### config.mk
export PLATFORM = ihp-sg13g2
export DESIGN_NAME = seq_subtractor_flat
export DESIGN_NICKNAME = d
export VERILOG_FILES = /design/src/rtl/seq_sub_pkg.sv /design/src/rtl/seq_subtractor_if.sv /design/src/rtl/seq_subtractor_sub_chunk.sv /design/src/rtl/seq_subtractor.sv /design/src/flat_wrapper.sv
export SDC_FILE = /design/constraint.sdc
export NUM_CORES = 1
export LEC_CHECK = 0
export BUFFER_PORTS_ARGS = -buffer_cell sg13g2_buf_2
export CAP_MARGIN = 15
export CORE_UTILIZATION = 54
export DETAILED_ROUTE_END_ITERATION = 8
export GPL_ROUTABILITY_DRIVEN = 0
export MAX_ROUTING_LAYER = Metal4
export PLACE_DENSITY = 0.77
export SLEW_MARGIN = 20
export SYNTH_ARGS = -nofsm -noshare
export SYNTH_HDL_FRONTEND = slang
export SYNTH_SLANG_ARGS = --single-unit
### constraint.sdc
create_clock -name clk -period 2.2 [get_ports clk]
set_clock_uncertainty 0.15 [all_clocks]
set_input_delay 0.66 -clock clk [delete_from_list [all_inputs] [get_ports clk]]
set_output_delay 0.66 -clock clk [all_outputs]
set_load 0.01 [all_outputs]
### src/rtl/seq_sub_pkg.sv
// Shared types and sizing helpers for the chunked sequential subtractor.
package seq_sub_pkg;

  typedef enum logic [1:0] {
    IDLE,
    BUSY,
    DONE
  } state_t;

  localparam int DEF_WIDTH = 16;
  localparam int DEF_CHUNK = 4;

  function automatic int nchunk(input int width, input int chunk);
    return width / chunk;
  endfunction

  function automatic int cnt_width(input int width, input int chunk);
    int n;
    n = width / chunk;
    return (n > 1) ? $clog2(n) : 1;
  endfunction

endpackage

### src/rtl/seq_subtractor_if.sv
// Operand/result handshake bundle for seq_subtractor.
// master = operand producer + result consumer, slave = subtractor.
interface seq_subtractor_if #(
  parameter int WIDTH = 16
);
  logic             in_valid;
  logic             in_ready;
  logic [WIDTH-1:0] A;
  logic [WIDTH-1:0] B;
  logic             BIN;
  logic             out_valid;
  logic             out_ready;
  logic [WIDTH-1:0] DIFF;
  logic             BOUT;
  logic             OVF;

  modport master (
    output in_valid, A, B, BIN, out_ready,
    input  in_ready, out_valid, DIFF, BOUT, OVF
  );

  modport slave (
    input  in_valid, A, B, BIN, out_ready,
    output in_ready, out_valid, DIFF, BOUT, OVF
  );
endinterface

### src/rtl/seq_subtractor_sub_chunk.sv
// Combinational CHUNK-bit ripple of full-subtractor cells.
// o_bmsb is the borrow into the top cell, used for signed overflow.
module sub_chunk #(
  parameter int CHUNK = 4
) (
  input  logic [CHUNK-1:0] i_a,
  input  logic [CHUNK-1:0] i_b,
  input  logic             i_bin,
  output logic [CHUNK-1:0] o_diff,
  output logic             o_bout,
  output logic             o_bmsb
);
  logic [CHUNK:0] w_brw;

  always_comb begin
    w_brw    = '0;
    o_diff   = '0;
    w_brw[0] = i_bin;
    for (int i = 0; i < CHUNK; i++) begin
      o_diff[i]  = i_a[i] ^ i_b[i] ^ w_brw[i];
      w_brw[i+1] = (~i_a[i] & i_b[i]) |
                   (~(i_a[i] ^ i_b[i]) & w_brw[i]);
    end
  end

  assign o_bout = w_brw[CHUNK];
  assign o_bmsb = w_brw[CHUNK-1];
endmodule

### src/rtl/seq_subtractor.sv
// Multi-cycle DIFF = A - B - BIN, CHUNK bits per clock, LSB chunk first.
// Define SEQ_SUB_SAT_EN to force DIFF to zero when the result borrows out.
module seq_subtractor
  import seq_sub_pkg::*;
#(
  parameter int WIDTH = DEF_WIDTH,
  parameter int CHUNK = DEF_CHUNK
) (
  input logic             clk,
  input logic             rst,
  seq_subtractor_if.slave bus
);
  localparam int NCHUNK = nchunk(WIDTH, CHUNK);
  localparam int CW     = cnt_width(WIDTH, CHUNK);
  localparam logic [CW-1:0] LAST = CW'(NCHUNK - 1);

  state_t           r_state;
  state_t           w_next;
  logic [WIDTH-1:0] r_a;
  logic [WIDTH-1:0] r_b;
  logic [WIDTH-1:0] r_diff;
  logic [CW-1:0]    r_idx;
  logic             r_borrow;
  logic             r_bout;
  logic             r_ovf;

  logic             w_in_ready;
  logic             w_out_valid;
  logic             w_accept;
  logic             w_last;
  logic [CHUNK-1:0] w_ca;
  logic [CHUNK-1:0] w_cb;
  logic [CHUNK-1:0] w_cd;
  logic             w_cbout;
  logic             w_cbmsb;

  assign w_accept = bus.in_valid & w_in_ready;
  assign w_last   = (r_idx == LAST);

  always_comb begin
    w_ca = '0;
    w_cb = '0;
    for (int k = 0; k < NCHUNK; k++) begin
      if (r_idx == CW'(k)) begin
        w_ca = r_a[k*CHUNK +: CHUNK];
        w_cb = r_b[k*CHUNK +: CHUNK];
      end
    end
  end

  sub_chunk #(
    .CHUNK (CHUNK)
  ) u_chunk (
    .i_a    (w_ca),
    .i_b    (w_cb),
    .i_bin  (r_borrow),
    .o_diff (w_cd),
    .o_bout (w_cbout),
    .o_bmsb (w_cbmsb)
  );

  always_ff @(posedge clk or posedge rst) begin
    if (rst) r_state <= IDLE;
    else     r_state <= w_next;
  end

  always_comb begin
    w_next = r_state;
    unique case (r_state)
      IDLE:    if (bus.in_valid) w_next = BUSY;
      BUSY:    if (w_last) w_next = DONE;
      DONE:    if (bus.out_ready) w_next = IDLE;
      default: w_next = IDLE;
    endcase
  end

  always_comb begin
    w_in_ready  = (r_state == IDLE);
    w_out_valid = (r_state == DONE);
  end

  always_ff @(posedge clk or posedge rst) begin
    if (rst) begin
      r_a      <= '0;
      r_b      <= '0;
      r_diff   <= '0;
      r_idx    <= '0;
      r_borrow <= 1'b0;
      r_bout   <= 1'b0;
      r_ovf    <= 1'b0;
    end else if (w_accept) begin
      r_a      <= bus.A;
      r_b      <= bus.B;
      r_borrow <= bus.BIN;
      r_idx    <= '0;
    end else if (r_state == BUSY) begin
      for (int k = 0; k < NCHUNK; k++) begin
        if (r_idx == CW'(k)) r_diff[k*CHUNK +: CHUNK] <= w_cd;
      end
      r_borrow <= w_cbout;
      r_idx    <= r_idx + CW'(1);
      if (w_last) begin
        r_bout <= w_cbout;
        r_ovf  <= w_cbmsb ^ w_cbout;
`ifdef SEQ_SUB_SAT_EN
        // Later assignment wins over the final chunk write above.
        if (w_cbout) r_diff <= '0;
`endif
      end
    end
  end

  assign bus.in_ready  = w_in_ready;
  assign bus.out_valid = w_out_valid;
  assign bus.DIFF      = r_diff;
  assign bus.BOUT      = r_bout;
  assign bus.OVF       = r_ovf;
endmodule

### src/flat_wrapper.sv
// flat-port wrapper written by rule: the top's interface ports become plain ports
module seq_subtractor_flat import seq_sub_pkg::*;
#(
  parameter int WIDTH = DEF_WIDTH,
  parameter int CHUNK = DEF_CHUNK
)
  (clk, rst, bus_in_valid, bus_A, bus_B, bus_BIN, bus_out_ready, bus_in_ready, bus_out_valid, bus_DIFF, bus_BOUT, bus_OVF);
  seq_subtractor_if #(.WIDTH(WIDTH)) bus_i ();
  input logic clk;
  input logic rst;
  input wire logic [$bits(bus_i.in_valid)-1:0] bus_in_valid;
  input wire logic [$bits(bus_i.A)-1:0] bus_A;
  input wire logic [$bits(bus_i.B)-1:0] bus_B;
  input wire logic [$bits(bus_i.BIN)-1:0] bus_BIN;
  input wire logic [$bits(bus_i.out_ready)-1:0] bus_out_ready;
  output wire logic [$bits(bus_i.in_ready)-1:0] bus_in_ready;
  output wire logic [$bits(bus_i.out_valid)-1:0] bus_out_valid;
  output wire logic [$bits(bus_i.DIFF)-1:0] bus_DIFF;
  output wire logic [$bits(bus_i.BOUT)-1:0] bus_BOUT;
  output wire logic [$bits(bus_i.OVF)-1:0] bus_OVF;
  assign bus_i.in_valid = bus_in_valid;
  assign bus_i.A = bus_A;
  assign bus_i.B = bus_B;
  assign bus_i.BIN = bus_BIN;
  assign bus_i.out_ready = bus_out_ready;
  assign bus_in_ready = bus_i.in_ready;
  assign bus_out_valid = bus_i.out_valid;
  assign bus_DIFF = bus_i.DIFF;
  assign bus_BOUT = bus_i.BOUT;
  assign bus_OVF = bus_i.OVF;
  seq_subtractor #(.WIDTH(WIDTH), .CHUNK(CHUNK)) u_core (.clk(clk), .rst(rst), .bus(bus_i));
endmodule
### Word-level counts from Yosys, hierarchy flattened

Index checks and enable logic that the tools add are counted.

| cells by class | value |
|---|---|
| $add $sub $neg | 1 |
| eq/ne operators | 8 |
| multiplexer cells | 16 |
| bitwise logic cells | 31 |
| reduce and logical (&&, ||, !) cells | 8 |

Operators with widths:

| cell | number |
|---|---|
| $mux 4 | 8 |
| $reduce_and 3->1 | 5 |
| $mux 2 | 5 |
| $and 1x1->1 | 9 |
| $not 1->1 | 9 |
| $xor 1x1->1 | 9 |
| $eq 2x2->1 const B | 3 |
| $pmux 2 s3 | 1 |
| $eq 2x1->1 const B | 2 |
| $logic_not 2->1 | 2 |
| $ne 2x2->1 const B | 2 |
| $or 1x1->1 | 4 |
| $add 2x1->2 const B | 1 |
| $mux 1 | 2 |
| $ne 2x1->1 const B | 1 |
| $reduce_bool 2->1 | 1 |

| storage, ports and cells | value |
|---|---|
| register bits | 55 |
| output and inout bits | 20 |
| word-level logic and storage cells | 75 |

### Logic depth before layout (Yosys ltp)

Gate-level depths: netlist of run 1.

| logic depth | value |
|---|---|
| word-level depth | 17 |
| mapped depth | 9 |

### Modules after synthesis

From an unflattened synthesis of run 1, not the netlist that was laid out.

| second synthesis, totals | value |
|---|---|
| cells, all modules | 171 |
| area total of the unflattened synthesis | 4496.0 µm² |

By module, submodules not included:

| module | times used | cells an instance | area an instance (µm²) | seq. area each (µm²) |
|---|---|---|---|---|
| seq_subtractor | 1 | 147 | 4236.6 | 2694.4 |
| sub_chunk | 1 | 24 | 259.5 | 0.0 |

### Worst setup path before layout of run 1

Ideal clock, no wire load.

| timing path | value |
|---|---|
| kind | flip-flop to flip-flop |
| from | reg u_core.r_idx[0] |
| to | reg u_core.r_diff[11], in the netlist u_core.bus.DIFF[11] |
| library setup time | 0.119 ns |
| arrival | 1.273 ns |
| required time | 1.931 ns |
| path slack | 0.658 ns |
| stages on the path, launching flop included | 9 |
| path buffers | 2 |
| cells stage by stage | dfrbpq_1 buf_16 mux4_1 nand2_1 nand4_1 and3_1 buf_4 or4_1 nand3_1 |

| between the ends | value |
|---|---|
| cells in the longest elaborated chain, start to end | 14 |

Ends and longest elaborated chain:

| what | line | source |
|---|---|---|
| start: declaration | seq_subtractor.sv:22 | `logic [CW-1:0] r_idx;` |
| start signal: assignment | seq_subtractor.sv:101 | `r_idx <= r_idx + CW'(1);` |
| $logic_not 2->1 | seq_subtractor.sv:44 | `if (r_idx == CW'(k)) begin` |
| $mux 4 (4 in a row) | seq_subtractor.sv:44 |  |
| $xor 1x1->1 | seq_subtractor_sub_chunk.sv:22 | `(~(i_a[i] ^ i_b[i]) & w_brw[i]);` |
| $not 1->1 | seq_subtractor_sub_chunk.sv:22 |  |
| $and 1x1->1 | seq_subtractor_sub_chunk.sv:22 |  |
| $or 1x1->1 | seq_subtractor_sub_chunk.sv:21 | `w_brw[i+1] = (~i_a[i] & i_b[i]) \|` |
| $and 1x1->1 | seq_subtractor_sub_chunk.sv:22 |  |
| $or 1x1->1 | seq_subtractor_sub_chunk.sv:21 |  |
| $and 1x1->1 | seq_subtractor_sub_chunk.sv:22 |  |
| $or 1x1->1 | seq_subtractor_sub_chunk.sv:21 |  |
| $xor 1x1->1 | seq_subtractor_sub_chunk.sv:20 | `o_diff[i] = i_a[i] ^ i_b[i] ^ w_brw[i];` |
| end signal: indexed assignment | seq_subtractor.sv:98 | `if (r_idx == CW'(k)) r_diff[k*CHUNK +: CHUNK] <= w_cd;` |
| end: declaration | seq_subtractor.sv:21 | `logic [WIDTH-1:0] r_diff;` |

Parallel ways exist; a longest one is shown, timed or not.
A chain may end at the register's enable or synchronous reset.

### Final worst setup path of run 1

Same ends and word-level chain as after synthesis.

==> impl_metrics.tcl, run 1 <==
set metrics [dict create \
    wl_per_cell_um 26.8 \
    crit_path_start_kind "register" \
    clkLatencyLatePin_ns 0.23 \
    path_clk_slew_ns 0.05 \
    fill_cells 413 \
    drv_fanout 0 \
    viasPerCell 6.08 \
    crit_fanout 6 \
    setup_violations 0 \
    dr.pass1.iters 4 \
    synth_cell_types 25 \
    routed_wl_um 7660 \
    required_ns 2.17 \
    nets 324 \
    drtIter0Drc 60 \
    grt_first_pass_wirelength_um 12000 \
    cts_resized 0 \
    cts_max_level 3 \
    die_h_um 129 \
    crit_path_top_delay_cell "mux4_1" \
    synth_area_leaders "dfrbpq_1 56%, mux2_1 17%, mux4_1 6.4%, nand2b_1 2.8%, nand2_1 2.0%" \
    synth-main-ff-cell "dfrbpq_1" \
    fmax_ghz 0.576 \
    cts-root-buf "buf_4" \
    slew_headroom_pct 81.1 \
    ant_nets 0 \
    insertedDiodeCount 0 \
    arrival_ns 1.70 \
    cts_tree "done" \
    synth_top_area_share_pct 56.2 \
    crit_chain "mux4_1 -> nand2_1 -> nand4_1 -> and3_1 -> or4_1 -> nand3_1" \
    post_cts.repair.setup_buffers 0 \
    antenna_found_initial 0 \
    place_hpwl_um 6230 \
    grt_max_degree 9 \
    yosysWarnings 1 \
    netlist_area_sq_mm 0.00480 \
    synthTopCellsByCount "55 x dfrbpq_1, 46 x mux2_1, 15 x nand2b_1, 13 x nand2_1, 9 x nor2_1" \
    area_growth_pct 14.1 \
    gr-total-overflow 0 \
    yosys.area.top_type "dfrbpq_1" \
    rows 24 \
    synth_cells 209 \
    io_pins 57 \
    slew_violations 0 \
    port_buffers 56 \
    postCtsHoldBufs 0 \
    grt_usage_pct 9.31 \
    grt_pass1_vias 1888 \
    period_needed_ns 1.74 \
    fin_setup_tns_ns 0 \
    max_cap_viol_count 0 \
    syn_avg_cell_area_sq_um 23.0 \
    route.detailed.drc 0 \
    synth-seq-area-share_pct 56.2 \
    start_util_pct 56.5 \
    cts_buffers 9 \
    die_x_um 129 \
    synth_nets 246 \
    core-area_sq_mm 0.00849 \
    n_tap_cell 0 \
    tightest_slew_ns 0.473 \
    critical_path_class "register to register" \
    max_stage_delay_ns 0.31 \
    vias 1738 \
    ys_ff_latch 55 \
    layout-drive-gt1-share_pct 24.1 \
    dieArea_sq_mm 0.0167 \
    cts_sinks 55 \
    yosysMostFrequentCell "dfrbpq_1" \
    status "finished clean" \
    clockBufferDepth 2 \
    critPathCaptureType "register" \
    period_share_pct 78.9 \
    cp_top_family "simple AND/OR/NAND/NOR gates" \
    worst-path-buf-inv 0 \
    hold_viol 0 \
    rsz0062_at_grt "false" \
    hp-class "register to register" \
]
-- logic make-up (layout without fill, tap and decap cells) --
logic type	count (synthesis)	count (layout)	share of synthesized area, %
AOI/OAI and AO/OA	13	13	2.84
xor gates and xnor gates	4	4	1.21
buffers and inverters	15	92	3.18
DFF	55	55	56.2
muxes	54	54	23.8
and+or+nand+nor	68	68	12.9
-- state kept, by name (all words and copies together), names as in the netlist --
register,flops
u_core.bus.BOUT,1
u_core.bus.DIFF,16
u_core.bus.OVF,1
u_core.r_a,16
u_core.r_b,16
u_core.r_borrow,1
u_core.r_idx,2
u_core.r_state,2
-- per-layer routing --
metal / GRT usage (%) / routed length [um] / up-vias
Metal1: - / - / 962
Metal2: 17.9 / 4420 / 753
Metal3: 9.76 / 3110 / 23
Metal4: 0.172 / 139 / 0
Metal5: - / 0 / -
-- final cells by class --
cell class,count,area [sq um],share of cell area [%]
Timing Repair Buffer,77,668,12.2
Clock buffer,9,131,2.39
Inverter,5,27.2,0.497
Multi-Input combinational cell,139,1950,35.6
Sequential cell,55,2690,49.2
Clock inverter,1,5.44,0.0994
-- stage by stage --
step | hold slack [ns] | worst slack, ns | util [%] | cell area, sq um | cells
4_1_cts | 0.146 | 0.454 | 64.5 | 5480 | 286
5_1_grt | 0.164 | 0.338 | 64.5 | 5480 | 286
3_3_place_gp | 0.125 | 0.505 | 62.9 | 5340 | 276
3_5_place_dp | 0.133 | 0.476 | 62.9 | 5340 | 276
6_report | 0.141 | 0.464 | 64.5 | 5480 | 286
2_1_floorplan | 0.137 | 0.219 | - | 4800 | 209
-- worst min-delay path: cells and delay by family (launching register included) --
kind	cells	cell delay, ns
flip-flops	1	0.18
AND/OR/NAND/NOR	1	0.04
AO/OA/AOI/OAI	1	0.04
-- cells in the final DEF (no fill, tap or decap), drive strengths merged, types with 6 or more instances in the layout --
master,Yosys,final
nand3,6,6
o21ai,8,8
nand4,6,6
nor2,9,9
nand2b,15,15
buf,10,86
dfrbpq,55,55
inv,5,6
mux4,8,8
mux2,46,46
nand2,13,13
-- path summary, 6_finish.rpt --
check                           slack, ns             from                  end  depth (start not counted)
worst max-delay path                 0.46  u_core.r_idx[0]  u_core.bus.DIFF[11]                          6
worst min-delay path                 0.14  u_core.bus.BOUT      u_core.bus.BOUT                          2
worst max register to register       0.46  u_core.r_idx[0]  u_core.bus.DIFF[11]                          6
worst min register to register       0.14  u_core.bus.BOUT      u_core.bus.BOUT                          2
max in group asynchronous            0.85              rst       u_core.bus.OVF                          4
min in group asynchronous            0.59              rst        u_core.r_b[3]                          2
Power of run 1 is not shown: default switching activity piles up to over one toggle a cycle in this logic, so the estimate is an artifact.
==> run 2: changes to the inputs <==
--- a/config.mk
+++ b/config.mk
@@ -7,11 +7,11 @@
 export LEC_CHECK = 0
 export BUFFER_PORTS_ARGS = -buffer_cell sg13g2_buf_2
 export CAP_MARGIN = 15
-export CORE_UTILIZATION = 54
+export CORE_UTILIZATION = 50
 export DETAILED_ROUTE_END_ITERATION = 8
 export GPL_ROUTABILITY_DRIVEN = 0
 export MAX_ROUTING_LAYER = Metal4
-export PLACE_DENSITY = 0.77
+export PLACE_DENSITY = 0.75
 export SLEW_MARGIN = 20
 export SYNTH_ARGS = -nofsm -noshare
 export SYNTH_HDL_FRONTEND = slang
==> constraint.sdc (replaced) <==
create_clock -name clk -period 1.45 [get_ports clk]
set_clock_uncertainty 0.15 [all_clocks]
set_input_delay 0.435 -clock clk [delete_from_list [all_inputs] [get_ports clk]]
set_output_delay 0.435 -clock clk [all_outputs]
set_load 0.01 [all_outputs]
==> run 2 against run 1 <==
The flow now finishes with violations (negative setup slack). Wire length increased by 9.4%. Sequential share of layout area shrank 3.3 points. Worst setup slack worse by 0.50 ns. Final cell count grew 15%. Largest cell class unchanged.
==> impl_metrics.tcl, run 2 (same netlist as run 1, synthesis figures left out) <==
set metrics [dict create \
    drtIter0Drc 102 \
    period_share_pct 103 \
    fin_util_pct 63.8 \
    port_buffers 56 \
    cts_tree "done" \
    metal2Wirelength_um 4610 \
    vias 1899 \
    slew_headroom_pct 90.7 \
    slew_violations 0 \
    hold_viol 0 \
    route.detailed.drc 0 \
    required_ns 1.43 \
    status "finished, violations left" \
    postCtsHoldBufs 0 \
    gr-total-overflow 0 \
    arrival_ns 1.47 \
    dr.pass1.iters 4 \
    crit_fanout 6 \
    path_clk_slew_ns 0.05 \
    insertedDiodeCount 0 \
    layout-drive-gt1-share_pct 27.1 \
    clockBufferDepth 2 \
    max_cap_viol_count 0 \
    fmax_ghz 0.672 \
    critical_path_class "register to register" \
    area_growth_pct 22.5 \
    period_needed_ns 1.49 \
    grt_pass1_vias 2059 \
    setup_ws_ns -0.0388 \
    tightest_slew_ns 0.232 \
    final_cell_mix "69 x buf_2, 53 x dfrbpq_1, 46 x mux2_1, 44 x buf_1, 15 x nand2b_1" \
    critPathCaptureType "register" \
    wl_per_cell_um 25.6 \
    die_h_um 133 \
    cts_max_level 3 \
    dieArea_sq_mm 0.0177 \
    final_common_cell "buf_2" \
    rsz0062_at_grt "true" \
    n_tap_cell 0 \
    hp-class "register to register" \
    fill_cells 447 \
    post-place-ws_ns -0.0708 \
    crit_path_top_delay_cell "mux4_1" \
    rows 25 \
    dr_wl_metal3_um 3650 \
    max_stage_delay_ns 0.28 \
    start_util_pct 52.1 \
    grt_max_degree 9 \
    crit_path_start_kind "register" \
    io_pins 57 \
    wl_metal4_um 122 \
    cp_top_family "simple AND/OR/NAND/NOR gates" \
    setup_violations 10 \
    die_x_um 133 \
    drv_fanout 0 \
    grt_usage_pct 9.51 \
    cts_sinks 55 \
    ant_nets 0 \
    antenna_found_initial 0 \
    grt_first_pass_wirelength_um 13100 \
    crit_chain "mux4_1 -> nand2b_1 -> nand4_1 -> buf_4 -> nand3_1 -> a221oi_1 -> or2_1" \
    core-area_sq_mm 0.00921 \
    cts_buffers 9 \
    cts-root-buf "buf_4" \
    routed_wl_um 8390 \
    violations "negative setup slack" \
    place_hpwl_um 6640 \
    nets 360 \
    clkLatencyLatePin_ns 0.25 \
    top_layer "Metal4" \
    worst-path-buf-inv 1 \
    viasPerCell 5.79 \
]
run 2: changes by cell type in the layout (fill, tap and decap cells not counted), sizes merged:
cell and change:
buf +42
run 2: cell type report:
class / count / area (sq um) / share of cell area, %
flip-flops and latches: 55 / 2700 / 45.9
multi-input cells: 139 / 1950 / 33.3
repair buffers: 113 / 1020 / 17.3
clock buffers: 15 / 174 / 2.96
inverters: 5 / 29.0 / 0.494
clock inverters: 1 / 5.44 / 0.0926
run 2: per-stage QoR:
stage,TNS (ns),cells,instance area (sq um),hold WS (ns)
after global routing,-1.28,328,5880,0.165
after CTS,-0.119,325,5850,0.143
after detailed placement,-0.407,298,5580,0.127
after floorplan,-0.102,209,4820,0.137
after global placement,-0.110,298,5580,0.124
final,-0.173,328,5880,0.141
run 2: what timing repair did:
| item | CTS | global route |
|---|---|---|
| endpoints found under the setup margin | 11 | 19 |
| setup buffers | 12 | 6 |
| gates resized for setup | 5 | 0 |
| pin swaps | 7 | 3 |
run 2: final timing paths:
| kind | slack, ns | from | end | depth (start not counted) |
|---|---|---|---|---|
| worst min register to register | 0.14 | u_core.bus.BOUT | u_core.bus.BOUT | 2 |
| max in group asynchronous | 0.54 | rst | u_core.bus.DIFF[15] | 3 |
| worst max-delay path | -0.04 | u_core.r_idx[0] | u_core.r_borrow | 7 |
| worst min-delay path | 0.14 | u_core.bus.BOUT | u_core.bus.BOUT | 2 |
| min in group asynchronous | 0.32 | rst | u_core.bus.DIFF[13] | 2 |
| worst max register to register | -0.04 | u_core.r_idx[0] | u_core.r_borrow | 7 |
run 2: worst min-delay path: stages (launching register included):
cell and delay, ns:
dfrbpq_1 0.19, nand2_1 0.04, o21ai_1 0.04
run 2: metal layers:
| layer | track usage [%] | vias up |
|---|---|---|
| Metal1 | - | 1029 |
| Metal5 | - | - |
| Metal4 | 0 | 0 |
| Metal2 | 17.7 | 835 |
| Metal3 | 10.5 | 35 |
Power of run 2 is left out for the same reason.
